**config.mk**
```make
export PLATFORM = ihp-sg13g2
export DESIGN_NAME = ring_sched
export DESIGN_NICKNAME = d
export VERILOG_FILES = /design/src/rtl/ring_sched.sv
export SDC_FILE = /design/constraint.sdc
export NUM_CORES = 1
export LEC_CHECK = 0
export ABC_AREA = 1
export BUFFER_PORTS_ARGS = -buffer_cell sg13g2_buf_4
export CORE_MARGIN = 35
export CORE_UTILIZATION = 40
export DETAILED_ROUTE_END_ITERATION = 10
export GPL_ROUTABILITY_DRIVEN = 0
export GPL_TIMING_DRIVEN = 0
export PLACE_DENSITY_LB_ADDON = 0.2
export SYNTH_ARGS = -nofsm -noshare
export SYNTH_HDL_FRONTEND = slang
export SYNTH_SLANG_ARGS = --single-unit
```
**constraint.sdc**
```tcl
create_clock -name i_clk -period 1.8 [get_ports i_clk]
set_clock_uncertainty 0.2 [all_clocks]
set_input_delay 0.54 -clock i_clk [delete_from_list [all_inputs] [get_ports i_clk]]
set_output_delay 0.54 -clock i_clk [all_outputs]
set_load 0.02 [all_outputs]
```
**src/rtl/ring_sched.sv**
```systemverilog
`default_nettype none
// ============================================================================
// Module   : ring_sched
// Purpose  : Measurement sequencer for the ring-oscillator frequency display.
//            Walks the ten ring select codes (or repeats one in manual mode).
//            For each code it settles the ring, opens a counting gate,
//            strobes the result and holds it on the display.
// Revision : 1.0  initial release
// ============================================================================
module ring_sched #(
    parameter int SETTLE = 256,
    parameter int GATE   = 10_000,
    parameter int HOLD   = 2_000_000,
    parameter int TW     = 24
) (
    input  logic       i_clk,
    input  logic       i_rst,
    input  logic       i_auto,
    input  logic       i_step,
    input  logic       i_pause,
    output logic [5:0] o_sel,
    output logic [3:0] o_idx,
    output logic       o_ring_en,
    output logic       o_cnt_clr,
    output logic       o_gate,
    output logic       o_latch,
    output logic       o_busy
);

    typedef enum logic [1:0] {
        S_SETTLE = 2'd0,
        S_GATE   = 2'd1,
        S_LATCH  = 2'd2,
        S_HOLD   = 2'd3
    } state_t;

    localparam logic [TW-1:0] c_SETTLE_LAST = TW'(SETTLE - 1);
    localparam logic [TW-1:0] c_GATE_LAST   = TW'(GATE - 1);
    localparam logic [TW-1:0] c_HOLD_LAST   = TW'(HOLD - 1);
    localparam logic [TW-1:0] c_TIMER_ONE   = TW'(1);

    // Gray-like select table: adjacent entries differ in exactly one bit.
    function automatic logic [5:0] f_code(input logic [3:0] idx);
        logic [5:0] code;
        case (idx)
            4'd0:    code = 6'b000001;
            4'd1:    code = 6'b000011;
            4'd2:    code = 6'b000010;
            4'd3:    code = 6'b000110;
            4'd4:    code = 6'b000100;
            4'd5:    code = 6'b001100;
            4'd6:    code = 6'b001000;
            4'd7:    code = 6'b011000;
            4'd8:    code = 6'b010000;
            4'd9:    code = 6'b110000;
            default: code = 6'b000001;
        endcase
        return code;
    endfunction

    state_t        r_state;
    state_t        w_state_nxt;
    logic [3:0]    r_idx;
    logic [3:0]    w_idx_nxt;
    logic [TW-1:0] r_timer;
    logic [TW-1:0] w_timer_nxt;
    logic          r_flag;
    logic          w_flag_nxt;
    logic          r_step_d;
    logic          w_rise;
    logic          w_consume;

    logic [5:0]    r_sel;
    logic          r_ring_en;
    logic          r_cnt_clr;
    logic          r_gate;
    logic          r_latch;
    logic          r_busy;

    // Next-state, index, timer and step-flag decision.
    always_comb begin
        w_state_nxt = r_state;
        w_idx_nxt   = r_idx;
        w_timer_nxt = r_timer + c_TIMER_ONE;
        w_consume   = 1'b0;
        w_rise      = i_step & ~r_step_d;

        case (r_state)
            S_SETTLE: begin
                if (r_timer == c_SETTLE_LAST) begin
                    w_state_nxt = S_GATE;
                    w_timer_nxt = '0;
                end
            end
            S_GATE: begin
                if (r_timer == c_GATE_LAST) begin
                    w_state_nxt = S_LATCH;
                    w_timer_nxt = '0;
                end
            end
            S_LATCH: begin
                w_state_nxt = S_HOLD;
                w_timer_nxt = '0;
            end
            S_HOLD: begin
                // A pending step aborts the hold even while paused.
                if (r_flag || (!i_pause && (r_timer == c_HOLD_LAST))) begin
                    w_state_nxt = S_SETTLE;
                    w_timer_nxt = '0;
                    w_consume   = r_flag;
                    if (i_auto || r_flag) begin
                        w_idx_nxt = (r_idx == 4'd9) ? 4'd0 : (r_idx + 4'd1);
                    end
                end else if (i_pause) begin
                    w_timer_nxt = r_timer;
                end
            end
            default: begin
                w_state_nxt = S_SETTLE;
                w_timer_nxt = '0;
            end
        endcase

        // Auto mode discards step requests; a new edge wins over consumption.
        if (i_auto) begin
            w_flag_nxt = 1'b0;
        end else if (w_rise) begin
            w_flag_nxt = 1'b1;
        end else if (w_consume) begin
            w_flag_nxt = 1'b0;
        end else begin
            w_flag_nxt = r_flag;
        end
    end

    // State, timer, index and step tracking registers.
    always_ff @(posedge i_clk) begin
        if (i_rst) begin
            r_state  <= S_SETTLE;
            r_idx    <= 4'd0;
            r_timer  <= '0;
            r_flag   <= 1'b0;
            r_step_d <= 1'b0;
        end else begin
            r_state  <= w_state_nxt;
            r_idx    <= w_idx_nxt;
            r_timer  <= w_timer_nxt;
            r_flag   <= w_flag_nxt;
            r_step_d <= i_step;
        end
    end

    // Outputs registered from the next state so they move with the state.
    always_ff @(posedge i_clk) begin
        if (i_rst) begin
            r_sel     <= 6'b000001;
            r_ring_en <= 1'b1;
            r_cnt_clr <= 1'b1;
            r_gate    <= 1'b0;
            r_latch   <= 1'b0;
            r_busy    <= 1'b1;
        end else begin
            r_sel     <= f_code(w_idx_nxt);
            r_ring_en <= (w_state_nxt != S_HOLD);
            r_cnt_clr <= (w_state_nxt == S_SETTLE);
            r_gate    <= (w_state_nxt == S_GATE);
            r_latch   <= (w_state_nxt == S_LATCH);
            r_busy    <= (w_state_nxt != S_HOLD);
        end
    end

    assign o_sel     = r_sel;
    assign o_idx     = r_idx;
    assign o_ring_en = r_ring_en;
    assign o_cnt_clr = r_cnt_clr;
    assign o_gate    = r_gate;
    assign o_latch   = r_latch;
    assign o_busy    = r_busy;

endmodule
`default_nettype wire
```
* Word level (Yosys, flattened, before mapping)
Memory sizes are Yosys's and may differ from the RTL's. A register that Yosys moved wholly into a read port is not among the register bits. Index checks and enable logic that the tools add are counted.
Operators by class: $add $sub $neg 2, eq/ne operators 11, multiplexer cells 17, bitwise logic cells 2, reduce and logical (&&, ||, !) cells 8
Operators with widths (number):
- $mux W24 | 4
- $pmux W24 S4 | 1
- $add A24 B1 Y24 const B | 1
- $eq A24 B14 Y1 const B | 1
- $eq A24 B21 Y1 const B | 1
- $eq A24 B8 Y1 const B | 1
- $mux W4 | 4
- $pmux W2 S4 | 1
- $eq A2 B2 Y1 const B | 3
- $mux W2 | 3
- $add A4 B1 Y4 const B | 1
- $eq A2 B1 Y1 const B | 2
- $eq A4 B4 Y1 const B | 1
- $logic_not A2 Y1 | 2
- $mux W1 | 4
- $ne A3 B3 Y1 const B | 1
- $logic_or A1 B1 Y1 | 2
- $ne A2 B2 Y1 const B | 1
- $reduce_bool A2 Y1 | 1
- $reduce_or A2 Y1 | 1
- $and A1 B1 Y1 | 1
- $logic_and A1 B1 Y1 | 1
- $logic_not A1 Y1 | 1
- $not A1 Y1 | 1
Word-level totals: bits in registers 36, bits in read-only memories 96, input bits 5, output and inout port bits 15, word-level logic and storage cells 50, memories 1
Memories:
- (no name shown) | depth 16, bits a word 6, read ports 1, clocked after Yosys merged registers in 1, write ports 0, line 45 | case (idx)

* Longest topological paths before layout
Gate-level depths: netlist (run 1).
depth in word-level cells 7, mapped depth 14, gate-level depth less buffers 14

* Worst setup path after synthesis (run 1)
No wires, ideal clock.
path type input to register, start point input port i_pause, end point register r_sel[5], in the netlist o_sel[5], setup time 0.124 ns, arrival 1.451 ns, required time 1.476 ns, setup slack 0.025 ns, stages on the path 11, path buffers 0, path through nor2_1 nand3_1 nor2_1 nand2_1 nand2_2 nand3_1 nor2b_2 xnor2_1 nor2_1 nand3_1 nor2_1
On the way: cells in the longest elaborated chain, start to end 5
Ends and longest elaborated chain:
- from (decl) | line 20 | input logic i_pause,
- $logic_not A1 Y1 | line 107 | if (r_flag || (!i_pause && (r_timer == c_HOLD_LAST))) begin
- $logic_and A1 B1 Y1 | line 107
- $logic_or A1 B1 Y1 | line 107
- $mux W4 | line 107
- $mux W4 | line 88 | case (r_state)
- to (decl) | line 73 | logic [5:0] r_sel;
No other way between the ends. A chain may end at the register's enable or synchronous reset.

* Final worst setup path (run 1)
Ends and elaborated chain as after synthesis.

==> impl_results.md, run 1 <==
* Layout area overhead at 25.55%
* GRT overflow at 0
* MaxCap Viol Count at 0
* Core area at 9390 µm²
* Hold Vio Cnt, Final at 0
* DRT iter0 DRCs at 126
* WP data required at 1700 ps
* Clock tree buffer depth at 2
* Crit path DAT at 1610 ps
* Worst Reg-to-Reg Cells at 13
* Initial cell density of the core at 0.4228
* Routed Antenna Nets at 0
* Peak VDD IR at 2411 µV
* Initial antenna violation count at 0
* CP Capture Type: register
* Slew headroom at 0.8877
* CTS Buf Count at 9
* Grt Metal3 use at 0.05735
* Remaining DRCs at 0
* Die area at 28770 µm²
* Pin count of the biggest net entering global routing at 9
* I/O pins at 20
* Routed vias/inst at 5.164
* Total GRT Usage at 0.03451
* Clock root buffer: buf_4
* First-pass GRT wire length at 11540 µm
* Fin crit period at 1713 ps
* Tapcell count at 0
* Post-synthesis instance total at 275
* Cts hold-fix bufs at 0
* Setup-failing EPs final at 0
* Critical path startpoint category: primary input
* PD cells at 342.1 nW/µm²
* Fill cell count at 546
* Horiz. Die Dim at 169.6 µm
* DP Worst Slack at -368.6 ps
* Layout cell share with drive strength beyond 1 at 0.2016
* Routed wire per std cell at 19.45 µm
* Pins Over Slew Limit at 0
* Critical path class: primary input to register
* Max-fanout violation count at 0
* ANT cells at 0
* Clk Latency, worst-skew pair at 230 ps
* WHS Endpoint: r_timer[21]
* Final hold slack at 120.0 ps
* Vias in the first global route at 1903
* Static leakage at 0.2936 µW
* Crit-path max FO at 5
* Die Span Y at 169.6 µm
* RR Startpoint: r_timer[8]
* DR vias at 1921
* CTS clk-pin slew, worst paths at 40 ps
* Worst hold start: r_timer[21]
* Seq/Total Area, Yosys at 0.5183
* RR Endpoint: r_timer[23]
* Num rows at 25
* Metal4 Track Usage GR at 0.0001530
* FMAX at 0.5839 GHz
* Min-Delay Path Class: register to register
* Cell depth of the worst hold path at 2
* Synth cell types at 27
* I/O Buffers at 19
* H-tree depth at 3
* Final period util at 0.9514
* DP HPWL at 5614 µm
* Post-Syn Area at 3970 µm²
* R2R Setup Slk at 120 ps
* Worst-Margin Slew at 281.5 ps
* Status: complete, no violations
* Commonest register cell after synthesis: dfrbpq_1
* WL final at 7237 µm
* Metal2 GRT Util at 0.08308
* Drt pass-1 iters at 4
* Final #Nets at 373
* YS warnings at 1
* Syn_area_per_cell at 14.44 µm²
* Multi-input logic area at 1713 µm²
* Yosys reg bits at 42
* Sequential cell area at 2063 µm²
* Gr busiest metal: Metal2
* Worst setup margin at 87.43 ps
* Fin util at 0.5308
* CTS tree: built
* Clk sinks at 42
==> where the power goes <==
group	internal (µW)	switching, µW
sequential	1260	2.53
clock	194	209
combinational	12.7	29.9
==> cell families after synthesis <==
| group | count (synthesis) | share of synthesized area |
|---|---|---|
| buf+inv | 50 | 0.07267 |
| flops | 42 | 0.5183 |
| other cells | 1 | 0.001828 |
| simple gates | 148 | 0.3144 |
| xor+xnor | 4 | 0.01463 |
| compound gates | 30 | 0.07814 |
==> area by class of cell <==
class                   count  share of cell area
plain buffers               4            0.005825
clock buffers               9             0.02621
clock inverters             6            0.006553
inverters                  46             0.05278
multi-input cells         182              0.3436
flip-flops and latches     42              0.4139
tie cells                  42             0.06116
repair buffers             41             0.08992
==> registers in the layout, summed over array words and instances (netlist names) <==
name / cells
r_timer: 24
o_sel: 6
o_idx: 4
r_state: 2
o_busy: 1
o_cnt_clr: 1
o_gate: 1
o_latch: 1
r_flag: 1
r_step_d: 1
==> worst max-delay path by stage <==
stage | startpoint | endpoint | slack, ps | cells past startpoint
CTS | i_pause | r_timer[20] | 6 | 13
floorplan | i_pause | o_sel[5] | 30 | 11
finish | i_pause | o_sel[5] | 90 | 14
global route | r_timer[13] | o_sel[0] | -30 | 14
detailed placement | i_pause | r_timer[6] | -370 | 14
global placement | i_pause | r_timer[6] | -250 | 13
==> layout by cell type, fill, tap and decap left out <==
cell type   n
nor3_2      5
nor2b_2     3
buf_4      29
inv_2       4
nor2b_1     4
inv_4       1
buf_1      22
xor2_1      1
nand4_1     8
dfrbpq_2    3
and3_1      2
a22oi_1     1
a21o_1      1
nand2b_1    2
nor2_1     35
a221oi_1    6
nor2_2     14
o21ai_1    12
a21oi_1     9
dfrbpq_1   39
tiehi      42
buf_2       3
nand3_1    14
inv_1      47
nor3_1     11
xnor2_1     3
nor4_1      3
a21oi_2     1
nand2_2    12
nand2_1    34
and2_1      1
==> layer usage <==
metal   share of wire  vias to the layer above  routed length, µm
Metal1              -                     1073                  -
Metal2           0.51                      809               3718
Metal3           0.45                       39               3252
Metal4          0.037                        0                266
Metal5              0                        -                  0
==> critical path: stages <==
cell     delay, ps
buf_4           60
nor2_2          40
nand3_1         70
nor2_1          90
nand2_2         60
nand2_2         60
nand3_1         90
buf_4          100
buf_1           70
a21oi_1         60
nor2_1          80
nor2_2          80
nand3_1        100
nor2_1          90
==> per-stage QoR <==
step                cells  setup TNS, ps  total power, µW  instance area [µm²]
floorplan             316              0             1300                 4267
global placement      335          -4564             1312                 4543
detailed placement    339          -7379             1314                 4572
CTS                   357              0             1720                 4785
global route          372         -43.91             1762                 4984
finish                372              0             1705                 4984
==> synth_stat cells (2+ instances only) <==
| cell | count | area [µm²] |
|---|---|---|
| nor2b_2 | 2 | 25.40 |
| and3_1 | 2 | 25.40 |
| nand2b_1 | 2 | 18.14 |
| dfrbpq_1 | 42 | 2058 |
| nand4_1 | 8 | 87.09 |
| nor2_2 | 6 | 65.32 |
| buf_1 | 4 | 29.03 |
| inv_2 | 2 | 14.52 |
| nand2_2 | 4 | 43.55 |
| nor3_1 | 15 | 136.1 |
| o21ai_1 | 12 | 108.9 |
| a221oi_1 | 6 | 87.09 |
| nand2_1 | 42 | 304.8 |
| nand3_1 | 14 | 127.0 |
| inv_1 | 43 | 234.1 |
| nor4_1 | 3 | 32.66 |
| nor2_1 | 43 | 312.1 |
| nor2b_1 | 5 | 45.36 |
| xnor2_1 | 3 | 43.55 |
| a21oi_1 | 10 | 90.72 |
==> timing repair <==
item / CTS / global route
pin swaps: 1 / 12
setup buffers: 3 / 15
gates resized for setup: 5 / 24
gates cloned: 0 / 0
endpoints found under the setup margin: 19 / 25
No activity file was read; power rests on OpenSTA's default activity.
==> run 2, diff against run 1 <==
CORE_UTILIZATION = 25   (was 40)
clock period = 2.2 ns   (was 1.8 ns; I/O delays follow)
==> impl_results.md, run 2 (synthesis results as in run 1) <==
* Critical path class: primary input to register
* H-tree depth at 3
* DRT iter0 DRCs at 55
* R2R Setup Slk at 350 ps
* Layout area overhead at 19.33%
* Layout cell share with drive strength beyond 1 at 0.1271
* Final instance area at 4737 µm²
* WP data required at 2110 ps
* Slowest cell on crit path: nor3_1
* Initial antenna violation count at 0
* Clock root buffer: buf_4
* Register with the most flip-flops: r_timer
* Peak VDD IR at 2635 µV
* Total GRT Usage at 0.02681
* Initial cell density of the core at 0.2610
* Fin util at 0.3114
* CP Capture Type: register
* PD cells at 297.3 nW/µm²
* First-pass GRT wire length at 11780 µm
* Routed Antenna Nets at 0
* Worst Reg-to-Reg Cells at 12
* Status: complete, no violations
* Setup-failing EPs final at 0
* Cell depth of the worst hold path at 2
* Slowest cell delay on critical path at 230 ps
* Min-Delay Path Class: register to register
* Final period util at 0.9108
* Core area at 15210 µm²
* Worst hold start: r_timer[1]
* Fin crit period at 2004 ps
* Most used cell, CP: nand2_1
* Clock network power share at 0.246
* MaxCap Viol Count at 0
* Vias in the first global route at 1963
* Clk Latency, worst-skew pair at 230 ps
* Final hold slack at 114.5 ps
* Fin cells at 354
* Most common cell after layout, fill and taps aside: inv_1
* Critical path startpoint category: primary input
* Max reg flops at 24
* RR Startpoint: r_timer[17]
* Routed wire per std cell at 20.87 µm
* Worst setup margin at 196.2 ps
* Routed vias/inst at 5.268
* I/O pins at 20
* Worst-Margin Slew at 397.7 ps
* Max-fanout violation count at 0
* CTS Buf Count at 9
* NetSw at 212.3 µW
* DP HPWL at 5780 µm
* Sw Ratio at 0.1507
* CTS clk-pin slew, worst paths at 50 ps
* WHS Endpoint: r_timer[1]
* Die area at 38420 µm²
* Crit-path cells: buf_4 -> nor2_1 -> nand3_1 -> nor2_1 -> nand2_1 -> nand2_2 -> nor3_1 -> inv_1 -> buf_2 -> nand2_1 -> nor2_1 -> nand2_1 -> nand2_1 -> a21oi_1
* Remaining DRCs at 0
* Pins Over Slew Limit at 0
* Pin count of the biggest net entering global routing at 9
* Horiz. Die Dim at 196.0 µm
* Fill cell count at 1050
* CTS tree: built
* ANT cells at 0
* Final #Nets at 355
* Placed insts at 339
* Pint at 1195 µW
* Cts hold-fix bufs at 0
* Clock tree buffer depth at 2
* Slew headroom at 0.8414
* DP Worst Slack at -126.1 ps
* Drt pass-1 iters at 4
* Hold Vio Cnt, Final at 0
* I/O Buffers at 19
* Static leakage at 0.6615 µW
* Flop pwr share at 0.731
* GRT overflow at 0
* Unrepaired setup endpoints after global routing: false
* Num rows at 32
* Combinational power share at 0.023
* Die Span Y at 196.0 µm
* Tapcell count at 0
* WL final at 7387 µm
* Crit path DAT at 1910 ps
* Crit-path max FO at 8
* Commonest non-fill, non-tap cells in the layout: 49 x inv_1, 43 x nor2_1, 42 x nand2_1, 42 x dfrbpq_1, 42 x tiehi
* DR vias at 1865
* DP Area at 4572 µm²
* RR Endpoint: o_sel[5]
* FMAX at 0.4991 GHz
* Clk sinks at 42
==> run 2: cell types whose count changed in the layout (fill, tap and decap cells not counted), sizes merged <==
| cell | before | now |
|---|---|---|
| buf | 54 | 36 |
==> run 2: power by group through the flow <==
stage | combinational, µW | clock, µW | sequential, µW
2_1_floorplan | 20.7 | 0 | 1040
3_3_place_gp | 30.8 | 0 | 1040
3_5_place_dp | 32.4 | 0 | 1040
4_1_cts | 32.4 | 367 | 1030
5_1_grt | 37.7 | 395 | 1030
6_report | 32.3 | 347 | 1030
==> run 2: timing repair <==
action / in CTS / in global routing
resized for setup: 0 / 1
endpoints found under the setup margin: 0 / 3
setup buffers: 0 / 0
==> run 2: worst max-delay path by stage <==
stage | from | endpoint | slack (ps) | cells past startpoint
2_1_floorplan | i_pause | o_sel[5] | 310 | 11
3_3_place_gp | i_pause | r_timer[1] | -20 | 11
4_1_cts | i_pause | r_timer[6] | 120 | 14
3_5_place_dp | i_pause | r_timer[6] | -130 | 14
6_report | i_pause | r_timer[6] | 200 | 14
5_1_grt | i_pause | r_timer[1] | 70 | 11
==> run 2: per-layer routing <==
metal,global-route usage,vias up,wire (µm),part of all wire
Metal5,0,-,0,0
Metal4,0,0,45,0.0061
Metal3,0.04934,17,3572,0.48
Metal2,0.05846,811,3769,0.51
Metal1,-,1037,-,-
==> run 2: cell type report <==
type / count / area, µm² / area share
clock buffer: 9 / 130.6 / 0.02758
sequential: 42 / 2058 / 0.4343
timing repair buffer: 23 / 306.6 / 0.06473
buffer: 4 / 29.03 / 0.006128
multi-input combinational: 182 / 1617 / 0.3412
inverter: 46 / 259.5 / 0.05477
tie: 42 / 304.8 / 0.06434
clock inverter: 6 / 32.66 / 0.006894
==> run 2: critical path, delay by kind of cell <==
family / cells / cell delay, ps
and+or+nand+nor: 10 / 770
buffers and inverters: 3 / 420
AOI/OAI and AO/OA: 1 / 70
==> run 2: stage by stage <==
step | TNS, ps | total power (µW)
2_1_floorplan | 0 | 1063
3_3_place_gp | -16.37 | 1074
3_5_place_dp | -629.5 | 1076
4_1_cts | 0 | 1428
5_1_grt | 0 | 1460
6_report | 0 | 1408
==> run 3, diff against run 2 <==
GPL_TIMING_DRIVEN = default   (was 0)
REMOVE_ABC_BUFFERS = 1   (was default)
==> impl_results.md, run 3 (synthesis results as in run 1) <==
* Metal2 Wirelength at 3660 µm
* Slew headroom at 0.8775
* Pin count of the biggest net entering global routing at 9
* CTS tree: built
* Fin cells at 355
* Clk sinks at 42
* Status: complete, no violations
* Layout area overhead at 19.52%
* I/O pins at 20
* Worst-Margin Slew at 307.2 ps
* Clock root buffer: buf_4
* Routed vias/inst at 5.256
* Clock network power share at 0.242
* Crit path DAT at 1790 ps
* Max-fanout violation count at 0
* Sw Ratio at 0.1453
* WP data required at 2110 ps
* RR Startpoint: r_timer[0]
* Placed insts at 340
* Most common cell after layout, fill and taps aside: inv_1
* Drt pass-1 iters at 4
* H-tree depth at 3
* Min-Delay Path Class: register to register
* Tapcell count at 0
* CTS clk-pin slew, worst paths at 40 ps
* First-pass GRT wire length at 11660 µm
* Initial antenna violation count at 0
* Postcts setup bufs at 0
* Combinational power share at 0.023
* Remaining DRCs at 0
* Hold Vio Cnt, Final at 0
* Flop pwr share at 0.736
* Final hold slack at 110.7 ps
* Crit-path max FO at 5
* Num rows at 32
* Initial cell density of the core at 0.2610
* Routed Antenna Nets at 0
* MaxCap Viol Count at 0
* GRT overflow at 0
* Peak VDD IR at 4576 µV
* Clock tree buffer depth at 2
* I/O Buffers at 19
* Total GRT Usage at 0.02641
* DP Worst Slack at 111.4 ps
* Pins Over Slew Limit at 0
* Final #Nets at 356
* Metal3 wire length at 3441 µm
* Static leakage at 0.6608 µW
* Post-Route Setup TNS at 0 ps
* DP HPWL at 5749 µm
* PD cells at 295.0 nW/µm²
* Commonest non-fill, non-tap cells in the layout: 49 x inv_1, 43 x nor2_1, 42 x nand2_1, 42 x dfrbpq_1, 42 x tiehi
* Worst setup margin at 321.8 ps
* Vias in the first global route at 1983
* Die area at 38420 µm²
* Setup-failing EPs final at 0
* FMAX at 0.5324 GHz
* Routed wl Metal4 at 101 µm
* Clk Latency, worst-skew pair at 230 ps
* CP Capture Type: register
* DR vias at 1866
* Horiz. Die Dim at 196.0 µm
* Layout cell share with drive strength beyond 1 at 0.1268
* Register with the most flip-flops: r_timer
* Critical path startpoint category: primary input
* Final period util at 0.8537
* Die Span Y at 196.0 µm
* Core area at 15210 µm²
* Pint at 1195 µW
* Fin util at 0.3119
* WL final at 7202 µm
* Critical path class: primary input to register
* Unrepaired setup endpoints after global routing: false
* Routed wire per std cell at 20.29 µm
* Fin crit period at 1878 ps
* Max reg flops at 24
* ANT cells at 0
* Post-CTS Resized at 0
* Setup crit start: i_pause
* Worst hold start: r_timer[16]
* DRT iter0 DRCs at 41
* CTS Buf Count at 9
* Cts hold-fix bufs at 0
* NetSw at 203.4 µW
[run 3: layer usage]
layer,track usage,part of all wire
Metal2,0.06002,0.51
Metal3,0.04668,0.48
Metal4,0,0.014
Metal5,0,0
[run 3: layout make-up]
cell class	count	area, µm²
Fill cell	1057	10470
Sequential cell	42	2058
Multi-Input combinational cell	182	1617
Timing Repair Buffer	28	342.9
Tie cell	42	304.8
Inverter	46	259.5
Clock buffer	9	130.6
Clock inverter	6	32.66
[run 3: stage by stage]
stage	total power, µW	area, µm²
floorplan	1062	4238
global placement	1075	4581
detailed placement	1075	4581
CTS	1420	4745
global route	1457	4745
finish	1400	4745
[run 3: final timing paths]
path / end / slack (ps) / cells after the start
max: o_sel[5] / 320 / 12
min: r_timer[16] / 110 / 2
max reg2reg: r_timer[23] / 340 / 13
min reg2reg: r_timer[16] / 110 / 2
[run 3: worst max-delay path, cell delays in order]
cell and delay [ps]:
buf_4 60, nor2_1 60, nand3_1 90, nor2_1 70
nand2_1 70, nand2_2 70, nand3_1 170, nor2b_2 110
xnor2_1 130, nor2_1 120, nand3_1 120, nor2_1 60
[run 3: power groups by stage]
| stage | logic [µW] | clock network [µW] | registers, µW |
|---|---|---|---|
| after floorplan | 19.1 | 0 | 1040 |
| after global placement | 31.5 | 0 | 1040 |
| after detailed placement | 31.4 | 0 | 1040 |
| after CTS | 31.5 | 360 | 1030 |
| after global routing | 36.8 | 392 | 1030 |
| final | 31.7 | 338 | 1030 |
